$ cat src/rtl/mem_access_unit.sv
// MEM-stage load/store unit: lane alignment, misalignment traps and a
// three-state request handshake (idle, busy, done) with the data memory.
module mem_access_unit (
    input  logic        clk,
    input  logic        rst,
    input  logic        i_valid_mem,
    input  logic        i_is_load,
    input  logic        i_is_store,
    input  logic [2:0]  i_funct3,
    input  logic [31:0] i_addr,
    input  logic [31:0] i_store_data,
    output logic [31:0] o_dmem_addr,
    output logic        o_dmem_read,
    output logic        o_dmem_write,
    output logic [3:0]  o_dmem_wmask,
    output logic [31:0] o_dmem_wdata,
    input  logic [31:0] i_dmem_rdata,
    input  logic        i_dmem_resp,
    output logic        o_stall_mem,
    output logic [31:0] o_load_result,
    output logic [3:0]  o_mem_rmask,
    output logic        o_trap_mem
);

    typedef enum logic [1:0] {StIdle, StBusy, StDone} state_e;

    state_e      r_state;
    logic        r_read;
    logic        r_write;
    logic [31:0] r_load_result;

    logic [1:0]  w_off;
    logic [4:0]  w_shift;
    logic [3:0]  w_ld_mask;
    logic [3:0]  w_st_mask;
    logic        w_ld_bad;
    logic        w_st_bad;
    logic        w_trap;
    logic        w_access;
    logic [31:0] w_rshifted;
    logic [31:0] w_load_ext;

    assign w_off   = i_addr[1:0];
    assign w_shift = {w_off, 3'b000};

    always_comb begin
        w_ld_mask = 4'b0000;
        w_ld_bad  = 1'b0;
        case (i_funct3)
            3'b000, 3'b100: w_ld_mask = 4'b0001 << w_off;
            3'b001, 3'b101: begin
                w_ld_mask = 4'b0011 << w_off;
                w_ld_bad  = w_off[0];
            end
            3'b010: begin
                w_ld_mask = 4'b1111;
                w_ld_bad  = (w_off != 2'b00);
            end
            default: w_ld_bad = 1'b1;
        endcase
    end

    always_comb begin
        w_st_mask = 4'b0000;
        w_st_bad  = 1'b0;
        case (i_funct3)
            3'b000: w_st_mask = 4'b0001 << w_off;
            3'b001: begin
                w_st_mask = 4'b0011 << w_off;
                w_st_bad  = w_off[0];
            end
            3'b010: begin
                w_st_mask = 4'b1111;
                w_st_bad  = (w_off != 2'b00);
            end
            default: w_st_bad = 1'b1;
        endcase
    end

    assign w_trap   = i_valid_mem & ((i_is_load & w_ld_bad) | (i_is_store & w_st_bad));
    assign w_access = i_valid_mem & (i_is_load | i_is_store) & ~w_trap;

    // funct3 is still valid here because the stall holds EX/MEM during BUSY
    assign w_rshifted = i_dmem_rdata >> w_shift;
    always_comb begin
        w_load_ext = 32'h0;
        case (i_funct3)
            3'b000:  w_load_ext = {{24{w_rshifted[7]}}, w_rshifted[7:0]};
            3'b001:  w_load_ext = {{16{w_rshifted[15]}}, w_rshifted[15:0]};
            3'b010:  w_load_ext = w_rshifted;
            3'b100:  w_load_ext = {24'h0, w_rshifted[7:0]};
            3'b101:  w_load_ext = {16'h0, w_rshifted[15:0]};
            default: w_load_ext = 32'h0;
        endcase
    end

    always_ff @(posedge clk) begin
        if (rst) begin
            r_state       <= StIdle;
            r_read        <= 1'b0;
            r_write       <= 1'b0;
            r_load_result <= 32'h0;
        end else begin
            case (r_state)
                StIdle: begin
                    r_load_result <= 32'h0;
                    if (w_access) begin
                        r_state <= StBusy;
                        r_read  <= i_is_load;
                        r_write <= i_is_store;
                    end
                end
                StBusy: begin
                    if (i_dmem_resp) begin
                        r_state       <= StDone;
                        r_read        <= 1'b0;
                        r_write       <= 1'b0;
                        r_load_result <= i_is_load ? w_load_ext : 32'h0;
                    end
                end
                StDone: begin
                    r_state       <= StIdle;
                    r_load_result <= 32'h0;
                end
                default: r_state <= StIdle;
            endcase
        end
    end

    // Outputs are forced low for the whole reset cycle, not just after the edge
    assign o_dmem_read   = r_read & ~rst;
    assign o_dmem_write  = r_write & ~rst;
    assign o_load_result = rst ? 32'h0 : r_load_result;
    assign o_stall_mem   = ~rst & (((r_state == StIdle) & w_access) | (r_state == StBusy));

    assign o_dmem_addr  = {i_addr[31:2], 2'b00};
    assign o_dmem_wmask = i_is_store ? w_st_mask : 4'b0000;
    assign o_dmem_wdata = i_store_data << w_shift;
    assign o_mem_rmask  = i_is_load ? w_ld_mask : 4'b0000;
    assign o_trap_mem   = w_trap;

endmodule

$ cat config.mk
export PLATFORM = asap7
export DESIGN_NAME = mem_access_unit
export DESIGN_NICKNAME = d
export VERILOG_FILES = /design/src/rtl/mem_access_unit.sv
export SDC_FILE = /design/constraint.sdc
export NUM_CORES = 1
export LEC_CHECK = 0
export BUFFER_PORTS_ARGS = -buffer_cell BUFx4_ASAP7_75t_R
export CAP_MARGIN = 40
export CORE_MARGIN = 1.5
export CORE_UTILIZATION = 47
export CORNER = TC
export CTS_CLUSTER_DIAMETER = 25
export DETAILED_ROUTE_END_ITERATION = 6
export PLACE_DENSITY = 0.94
export SYNTH_ARGS = -nofsm -noshare
export SYNTH_HDL_FRONTEND = slang
export SYNTH_SLANG_ARGS = --single-unit
$ cat constraint.sdc
# times in ps, capacitances in fF
create_clock -name clk -period 300 [get_ports clk]
set_input_delay 60 -clock clk [delete_from_list [all_inputs] [get_ports clk]]
set_output_delay 60 -clock clk [all_outputs]
set_load 3 [all_outputs]
==> Yosys cells after proc, flatten, opt, wreduce, memory -nomap -nowiden <==
Index checks and enable logic that the tools add are counted.
{ "totals": {"ff_bits": 36, "elab_cells": 60, "in_bits": 105} }
{ "op_classes": {"eq_ne": 8, "n_reduce_logical": 11, "bitwise_logic": 14, "muxes": 19, "shift": 4} }
{ "ops": {"columns": ["operator", "n"], "rows": [
  ["$pmux W32 S5", 1],
  ["$mux W32", 3],
  ["$pmux W32 S2", 1],
  ["$shl A32 B5 Y32", 1],
  ["$shr A32 B5 Y32", 1],
  ["$pmux W4 S3", 2],
  ["$and A1 B1 Y1", 9],
  ["$mux W4", 2],
  ["$eq A3 B3 Y1 const B", 2],
  ["$pmux W1 S3", 2],
  ["$reduce_bool A2 Y1", 3],
  ["$reduce_or A2 Y1", 3],
  ["$mux W2", 2],
  ["$ne A2 B2 Y1 const B", 2],
  ["$pmux W1 S2", 2],
  ["$pmux W2 S2", 1],
  ["$reduce_and A2 Y1", 2],
  ["$shl A1 B2 Y4 const A", 1],
  ["$shl A2 B2 Y4 const A", 1],
  ["$eq A3 B1 Y1 const B", 1],
  ["$eq A3 B2 Y1 const B", 1],
  ["$logic_not A3 Y1", 1],
  ["$mux W1", 3],
  ["$or A1 B1 Y1", 3],
  ["5 further kinds", 6]
]} }

==> Longest topological paths before layout <==
Gate-level depths: netlist of the first run.
{ "logic_depth": {"depth_word": 11, "mapped_depth": 7} }

==> Worst setup path before layout of the first run <==
Ideal clock, no wire load.
{ "synth_path": {"kind": "input to output", "startpoint": "input i_funct3[0]", "endpoint": "output o_stall_mem", "stages": 5, "n_path_buf": 1, "arrival_ps": 223.6, "setup_slack_ps": 16.4, "cell_sequence": "BUFx2 -> NOR2x1 -> AND2x2 -> AOI221x1 -> OA211x2"} }
{ "synth_via": {"elab_chain_cells": 11} }
{ "synth_lines": {"columns": ["item", "line", "rtl"], "rows": [
  ["start: declaration", "9", "input logic [2:0] i_funct3,"],
  ["$eq A3 B3 Y1, or another cell as far along", "49", "case (i_funct3)"],
  ["$reduce_or A2 Y1", "49", null],
  ["$pmux W1 S3", "49", null],
  ["$and A1 B1 Y1", "80", "assign w_trap = i_valid_mem & ((i_is_load & w_ld_bad) | (i_is_store & w_st_bad));"],
  ["$or A1 B1 Y1 *", "80", null],
  ["$and A1 B1 Y1 *", "80", null],
  ["$not A1 Y1 *", "81", "assign w_access = i_valid_mem & (i_is_load | i_is_store) & ~w_trap;"],
  ["$and A1 B1 Y1 *", "81", null],
  ["$and A1 B1 Y1 *", "134", "assign o_stall_mem = ~rst & (((r_state == StIdle) & w_access) | (r_state == StBusy));"],
  ["$or A1 B1 Y1 *", "134", null],
  ["$and A1 B1 Y1 *", "134", null],
  ["end: declaration", "19", "output logic o_stall_mem,"]
]} }
Every way passes the cells marked *; elsewhere a longest branch is shown, timed or not.

==> Final worst setup path of the first run <==
{ "layout_path": {"startpoint": "input i_addr[0]", "endpoint": "output o_dmem_wdata[29]"} }
{ "layout_via": {"elab_chain_cells": 1} }
{ "layout_lines": {"columns": ["item", "line", "rtl"], "rows": [
  ["start: declaration", "10", "input logic [31:0] i_addr,"],
  ["$shl A32 B5 Y32", "138", "assign o_dmem_wdata = i_store_data << w_shift;"],
  ["end: declaration", "16", "output logic [31:0] o_dmem_wdata,"]
]} }
No other way between the ends.

==> results of run 1 <==
cell families after synthesis:
group	share of synthesized area
AO/OA/AOI/OAI	0.304
buffers and inverters	0.121
flip-flops	0.225
other	0.000937
AND/OR/NAND/NOR	0.349
flip-flops by register name (all words and copies together) (netlist names):
signal	cells
r_load_result	32
r_state	2
r_read	1
r_write	1
synth_stat cells:
cell type   n
AND2x2     85
OR2x2      18
AND3x1     13
AO32x1     20
NAND2x1     3
OAI21x1     1
AO32x2      4
BUFx2      58
AO21x1     65
NAND3x1     1
NOR2x1     43
OR3x2       8
INVx2       2
BUFx6f      3
BUFx4f      2
AOI21x1     2
OR3x1       4
AND4x1      2
TIELOx1     1
AO21x2     17
AOI221x1    1
DFFHQNx1   36
AND4x2      1
INVx1       7
OA211x2     5
AO22x1     15
INVx3       1
AND5x1      3
OA21x2      8
BUFx3       3
OR4x1       1
power by group through the flow:
| stage | clock (mW) | combinational, mW | sequential [mW] |
|---|---|---|---|
| 6_report | 0.0783 | 0.153 | 0.143 |
| 5_1_grt | 0.0827 | 0.159 | 0.143 |
| 4_1_cts | 0.0791 | 0.153 | 0.143 |
| 3_5_place_dp | 0 | 0.153 | 0.150 |
| 3_3_place_gp | 0 | 0.151 | 0.150 |
| 2_1_floorplan | 0 | 0.104 | 0.150 |
area by class of cell:
class	count	area (µm²)	share of cell area
Tap cell	72	2.10	0.0338
Multi-Input combinational cell	320	30.5	0.490
Inverter	10	0.510	0.00821
Clock inverter	1	0.0729	0.00117
Timing Repair Buffer	172	17.8	0.287
Sequential cell	36	10.5	0.169
Clock buffer	7	0.598	0.00962
Tie cell	2	0.0875	0.00141
metrics by stage:
step                      utilization  cell area [µm²]  power [mW]  instances
after global placement          0.636             61.4       0.301        612
after detailed placement        0.636             61.4       0.303        612
after floorplan                     -             46.7       0.254        434
final                           0.644             62.2       0.375        620
after CTS                       0.643             62.1       0.375        620
after global routing            0.644             62.2       0.385        620
worst max-delay path by stage:
| stage | endpoint | slack (ps) | cells past startpoint | startpoint |
|---|---|---|---|---|
| global route | o_dmem_wdata[29] | 0.7 | 6 | i_addr[0] |
| floorplan | o_stall_mem | 16 | 5 | i_funct3[0] |
| detailed placement | r_load_result[28]$_SDFFE_PP0P_ | -10 | 7 | i_addr[1] |
| CTS | o_stall_mem | 7 | 6 | i_addr[1] |
| global placement | r_load_result[28]$_SDFFE_PP0P_ | -3 | 7 | i_addr[1] |
| finish | o_dmem_wdata[29] | 3 | 6 | i_addr[0] |
timing repair:
item / CTS / global route
endpoints found under the setup margin: 13 / 3
resized for setup: 1 / 1
gates cloned: 0 / 0
metal layers:
layer	global-route usage	vias up	wire length, µm
M7	0	-	0
M6	0.00410	0	4
M5	0.0473	14	134
M4	0.0424	170	183
M3	0.190	408	643
M2	0.185	2212	404
M1	-	1698	-
==> reports/results.ini, run 1 <==
[power]
clkPwrFrac=0.209
switching_share=0.310
powerDensity_nw_per_um2=6030
power.leakage_nw=66.4
p_sw_uw=116
peakVddDrop_mv=2.31
p_comb_frac=0.409
seq_power_share=0.382
cell_internal_pwr_uw=258

[global_routing]
grt_max_degree=37
gr-total-overflow=0
grtUsageTotal=0.0953
grt_pass1_wl_um=2080
grt_pass1_vias=4211

[floorplanning]
die_width_um=13.0
num_io_pins=213
core-area_um2=96.6
die_area_um2=168
dieHeight_um=13.0
placementRows=36
start_util=0.483

[synthesis]
ys_warn_count=1
avgSynthCellArea_um2=0.108
netlist_area_um2=46.7
ys_seq_elements=36
yosys-top-cells-area=DFFHQNx1, AND2x2, AO21x1
yosysTopAreaCell=DFFHQNx1
synth_cells=433
ys_seq_area_frac=0.225
yosysTopAreaCellShare=0.225
synth.distinct_cells=31

[clock_network]
cts.path.max_buffers=2
numCtsBuffers=5
cts_sinks=36
clock_latency_ps=52
htree_levels=2
hold_buffers=0
cts_setup_buffers=0
cts_tree=built
path_clk_slew_ps=33
cts-root-buf=BUFx2

[sta]
tns_ps=0
min_period_ps=297
worstMarginPinSlew_ps=111
setup_viol=0
skew_ps=4.84
rsz0062_at_grt=false
fin_crit_sh=0.991
clock.fmax_mhz=3360
hold_slack_ps=32.2
maxSlewViolCount=0
fin_ws_ps=2.63
slew_headroom=0.652
hold_viol=0

[routing]
antenna_left=0
dr_total_vias=4502
vias_per_cell=7.26
wl_um=1370
wl_per_cell_um=2.21
drcViolationCount=0
drt_iter0_drc=119
dr.pass1.iters=4

[final_layout]
final_common_cell=BUFx4
drive_gt1_frac=0.600
layout.nets=652
diodes=0
nFillCells=514
syn2layout_area_growth_pct=33.2
mostFrequentLayoutCells=BUFx4, AND2x2, AO21x1

[worst_setup_path]
required_ps=240
slowest_delay_ps=40
timing.rr.start=r_state[0]$_SDFFE_PP0P_
reg2reg_slack_ps=43
regToRegEndpoint=r_load_result[10]$_SDFFE_PP0P_
critPathLaunchType=input port
crit_arrival_ps=237
path_max_fanout=35
critPathBufInv=4
cp_top_family=buffers and inverters
rr_worst_depth=6
crit_path_end_kind=output port
worst_path_max_delay_cell=BUFx10
crit_path_cell_trace=BUFx4 -> INVx1 -> BUFx10 -> AND2x2 -> AO21x1 -> BUFx4
cp_common_cell=BUFx4
setup.worst_path.class=in -> out

[status]
status=complete, no violations

[placement]
gp_congestion=0.615
dp_hpwl_um=1130
io_buffers=150
place_ws_ps=-9.64

[hold_path]
hold_depth=2
hold_path.class=in -> reg
holdCritStartpoint=i_dmem_resp
holdPathEnd=r_state[1]$_SDFFE_PP0P_

[run]
cap_violations=0

Power figures use the tool's default switching activity.
==> run 2, diff against run 1 <==
--- a/config.mk
+++ b/config.mk
@@ -5,7 +5,7 @@
 export SDC_FILE = /design/constraint.sdc
 export NUM_CORES = 1
 export LEC_CHECK = 0
-export BUFFER_PORTS_ARGS = -buffer_cell BUFx4_ASAP7_75t_R
+export BUFFER_PORTS_ARGS = -buffer_cell BUFx2_ASAP7_75t_R
 export CAP_MARGIN = 40
 export CORE_MARGIN = 1.5
 export CORE_UTILIZATION = 47
==> run 2 against run 1 <==
Non-clock buffer count is 1 lower. First-iteration DRC count is 24% lower. Clock-buffer cell count is 1 higher. Global-route usage down 0.081 points. Routed wire length decreased by 0.95%. Final cell count decreased by 0.16%. Critical path depth unchanged. Sequential share of layout area grew 1.4 points. Total power shrank 5.2%. Largest power group is now registers. Die area did not move. Via count is 1.5% lower.
==> reports/results.ini, run 2 (synthesis results as in run 1) <==
[status]
status=complete, no violations

[power]
finalPower_uw=355
peakVddDrop_mv=2.40
power.leakage_nw=55.7
powerDensity_nw_per_um2=6180

[routing]
vias_per_cell=7.16
dr_total_vias=4433
dr.pass1.iters=4
drcViolationCount=0
wl_per_cell_um=2.19
antenna_left=0
wl_um=1360
drt_iter0_drc=90

[worst_setup_path]
critPathLaunchType=input port
crit_arrival_ps=232
crit_path_end_kind=output port
reg2reg_slack_ps=33
path_max_fanout=24
timing.rr.start=r_state[1]$_SDFFE_PP0P_
required_ps=240
regToRegEndpoint=r_load_result[17]$_SDFFE_PP0P_
rr_worst_depth=5
setup.worst_path.class=in -> out

[floorplanning]
num_io_pins=213
die_area_um2=168
placementRows=36
start_util=0.483
die_width_um=13.0
core-area_um2=96.6
dieHeight_um=13.0

[clock_network]
clock_latency_ps=52
cts.path.max_buffers=2
cts_tree=built
cts_setup_buffers=0
cts-root-buf=BUFx2
numCtsBuffers=5
hold_buffers=0
path_clk_slew_ps=33
ctsResizeCount=0
cts_sinks=36
htree_levels=2

[final_layout]
layout.nets=651
mostFrequentLayoutCells=BUFx2, AND2x2, AO21x1
fin_area_um2=57.5
largestRegisters=r_load_result x32, r_state x2
syn2layout_area_growth_pct=23.1
diodes=0
largest_register_ff_count=32
final_common_cell=BUFx2
drive_gt1_frac=0.600
regMostFlops=r_load_result
fin_util=0.595

[sta]
min_period_ps=292
tns_ps=0
hold_viol=0
worstMarginPinSlew_ps=94.8
fin_crit_sh=0.974
clock.fmax_mhz=3420
setup_viol=0
fin_ws_ps=7.81
rsz0062_at_grt=false
maxSlewViolCount=0
slew_headroom=0.704
skew_ps=4.40

[global_routing]
grt_max_degree=48
grt_pass1_wl_um=2070
grt_pass1_vias=4210
gr-total-overflow=0
grtUsageTotal=0.0945

[placement]
place_ws_ps=10.3
post_dp_cell_area_um2=56.8
io_buffers=150
dp_hpwl_um=1100
gp_congestion=0.577

[hold_path]
hold_depth=2
holdCritStartpoint=i_dmem_resp
holdPathEnd=r_state[1]$_SDFFE_PP0P_
hold_path.class=in -> reg

[run]
cap_violations=0

## run 2: cell count changes in the layout (fill, tap and decap cells not counted), sizes merged
| cell | before | now |
|---|---|---|
| INV | 11 | 10 |
## run 2: report_power, final
part / switching [mW] / total [mW] / internal [mW] / leakage [nW]
logic: 0.0680 / 0.136 / 0.0684 / 47.2
registers: 0.000857 / 0.144 / 0.143 / 7.88
clock network: 0.0459 / 0.0754 / 0.0295 / 0.614
total: 0.115 / 0.355 / 0.241 / 55.7
## run 2: worst max-delay path by stage
stage	slack (ps)	startpoint	to
floorplan	16	i_funct3[0]	o_stall_mem
global placement	14	i_addr[0]	o_dmem_wdata[29]
global route	1	i_funct3[0]	o_stall_mem
CTS	10	i_addr[0]	o_dmem_wdata[27]
detailed placement	10	i_addr[0]	o_dmem_wdata[27]
finish	8	i_addr[0]	o_dmem_wdata[27]
## run 2: critical path, stage by stage
cell and delay, ps:
BUFx2 28, INVx1 25, BUFx3 39, AND2x2 31, AO21x1 22, BUFx2 24
## run 2: layout make-up
| class | instances | area (µm²) |
|---|---|---|
| fill | 496 | 39.1 |
| tap | 72 | 2.10 |
| multi-input combinational | 320 | 30.5 |
| clock buffer | 8 | 0.627 |
| inverter | 10 | 0.496 |
| tie | 2 | 0.0875 |
| timing repair buffer | 171 | 13.2 |
| sequential | 36 | 10.5 |
## run 2: routing by layer
| metal | GRT usage | vias up | part of all wire | wire, µm |
|---|---|---|---|---|
| M7 | 0 | - | 0 | 0 |
| M2 | 0.193 | 2175 | 0.32 | 432 |
| M1 | - | 1696 | - | - |
| M5 | 0.0517 | 14 | 0.12 | 162 |
| M4 | 0.0364 | 173 | 0.12 | 163 |
| M3 | 0.182 | 375 | 0.44 | 594 |
| M6 | 0.00410 | 0 | 0.0029 | 4 |
## run 2: through the flow
step	hold WS (ps)	std cells
floorplan	66.1	434
global placement	69.1	611
detailed placement	70.6	611
CTS	25.9	619
global route	22.8	619
finish	26.7	619
==> run 3, diff against run 2 <==
--- a/config.mk
+++ b/config.mk
@@ -8,11 +8,12 @@
 export BUFFER_PORTS_ARGS = -buffer_cell BUFx2_ASAP7_75t_R
 export CAP_MARGIN = 40
 export CORE_MARGIN = 1.5
-export CORE_UTILIZATION = 47
+export CORE_UTILIZATION = 25
 export CORNER = TC
 export CTS_CLUSTER_DIAMETER = 25
 export DETAILED_ROUTE_END_ITERATION = 6
-export PLACE_DENSITY = 0.94
+export PLACE_DENSITY = 0.61
+export SKIP_LAST_GASP = 1
 export SYNTH_ARGS = -nofsm -noshare
 export SYNTH_HDL_FRONTEND = slang
 export SYNTH_SLANG_ARGS = --single-unit
==> run 3 against run 2 <==
Sequential power about the same. Sequential share of layout area down 0.51 points. Non-clock buffer count up 3. Die area up 65%. Combinational power about the same. Register-to-register slack better by 14 ps. First-iteration DRC count down 6.7%. Routed wire length up 13%. Critical endpoint is now o_mem_rmask[0]. Largest cell class unchanged. Highest routed layer unchanged.
==> reports/results.ini, run 3 (synthesis results as in run 1) <==
[power]
peakVddDrop_mv=1.67
finalPower_uw=396
powerDensity_nw_per_um2=6700
power.leakage_nw=57.2

[routing]
drcViolationCount=0
vias_per_cell=6.80
wl_per_cell_um=2.36
antenna_left=0
drt_iter0_drc=84
dr.pass1.iters=4
dr_total_vias=4423
wl_um=1530

[final_layout]
syn2layout_area_growth_pct=26.7
regMostFlops=r_load_result
final_common_cell=BUFx2
mostFrequentLayoutCells=BUFx2, AND2x2, AO21x1
final-instance-count-excl-fill=650
diodes=0
layout.nets=654
largest_register_ff_count=32
largestRegisters=r_load_result x32, r_state x2
fin_area_um2=59.1
nFillCells=913
fin_util=0.322
drive_gt1_frac=0.604

[clock_network]
cts.path.max_buffers=2
cts_sinks=36
cts_tree=built
ctsResizeCount=0
htree_levels=2
hold_buffers=0
cts_setup_buffers=0
cts-root-buf=BUFx4
clock_latency_ps=56
path_clk_slew_ps=24
numCtsBuffers=5

[floorplanning]
placementRows=50
dieHeight_um=16.7
start_util=0.254
num_io_pins=213
die_area_um2=278
core-area_um2=184
die_width_um=16.7

[sta]
skew_ps=3.27
worstMarginPinSlew_ps=90.6
fin_ws_ps=9.15
clock.fmax_mhz=3440
min_period_ps=291
slew_headroom=0.717
hold_slack_ps=25.7
tns_ps=0
rsz0062_at_grt=false
setup_viol=0
fin_crit_sh=0.970
hold_viol=0
maxSlewViolCount=0

[placement]
dp_cells=642
post_dp_cell_area_um2=58.0
place_ws_ps=9.58
io_buffers=150
dp_hpwl_um=1250
gp_congestion=0.540

[worst_setup_path]
critPathLaunchType=input port
slowest_delay_ps=39
rr_worst_depth=6
crit_arrival_ps=231
path_max_fanout=14
crit_path_cell_trace=BUFx2 -> BUFx6f -> NOR2x1 -> AO21x1 -> AND2x2 -> BUFx2
reg2reg_slack_ps=47
cp_common_cell=BUFx2
crit_path_end_kind=output port
setup.worst_path.class=in -> out
required_ps=240
worst_path_max_delay_cell=NOR2x1

[global_routing]
grtUsageTotal=0.0642
grt_pass1_wl_um=2280
gr-total-overflow=0
grt_max_degree=37
grt_pass1_vias=4191

[run]
cap_violations=0

[status]
status=complete, no violations

[hold_path]
hold_path.class=in -> reg
hold_depth=2

-- run 3: layout make-up --
type | count | area [µm²] | share of cell area
repair buffers | 174 | 13.6 | 0.229
well taps | 100 | 2.92 | 0.0493
tie cells | 2 | 0.0875 | 0.00148
flip-flops and latches | 36 | 10.5 | 0.178
inverters | 10 | 0.510 | 0.00863
clock inverters | 1 | 0.102 | 0.00173
clock buffers | 7 | 0.919 | 0.0155
multi-input cells | 320 | 30.5 | 0.516
-- run 3: metal layers --
metal	track usage	vias to the layer above	wire [µm]	part of all wire
M6	0.00112	0	1	0.00065
M4	0.0282	168	154	0.10
M2	0.131	2228	566	0.37
M5	0.0304	10	131	0.086
M7	0	-	0	0
M3	0.124	315	679	0.44
M1	-	1702	-	-
-- run 3: worst paths after layout --
path,startpoint,to
setup / recovery,i_addr[0],o_mem_rmask[0]
hold / removal,i_dmem_resp,r_state[1]$_SDFFE_PP0P_
setup reg to reg,r_state[0]$_SDFFE_PP0P_,r_load_result[21]$_SDFFE_PP0P_
hold reg to reg,r_state[1]$_SDFFE_PP0P_,r_state[1]$_SDFFE_PP0P_
-- run 3: report_power, final --
| part | leakage, nW | internal (mW) | switching (mW) | total, mW |
|---|---|---|---|---|
| Sequential | 7.88 | 0.143 | 0.000721 | 0.144 |
| Clock | 1.34 | 0.0601 | 0.0545 | 0.115 |
| Combinational | 48.0 | 0.0694 | 0.0685 | 0.138 |
-- run 3: critical path, delay by kind of cell --
family | cells | cell delay (ps)
buffers and inverters | 3 | 78
AND/OR/NAND/NOR | 2 | 58
AO/OA/AOI/OAI | 1 | 29
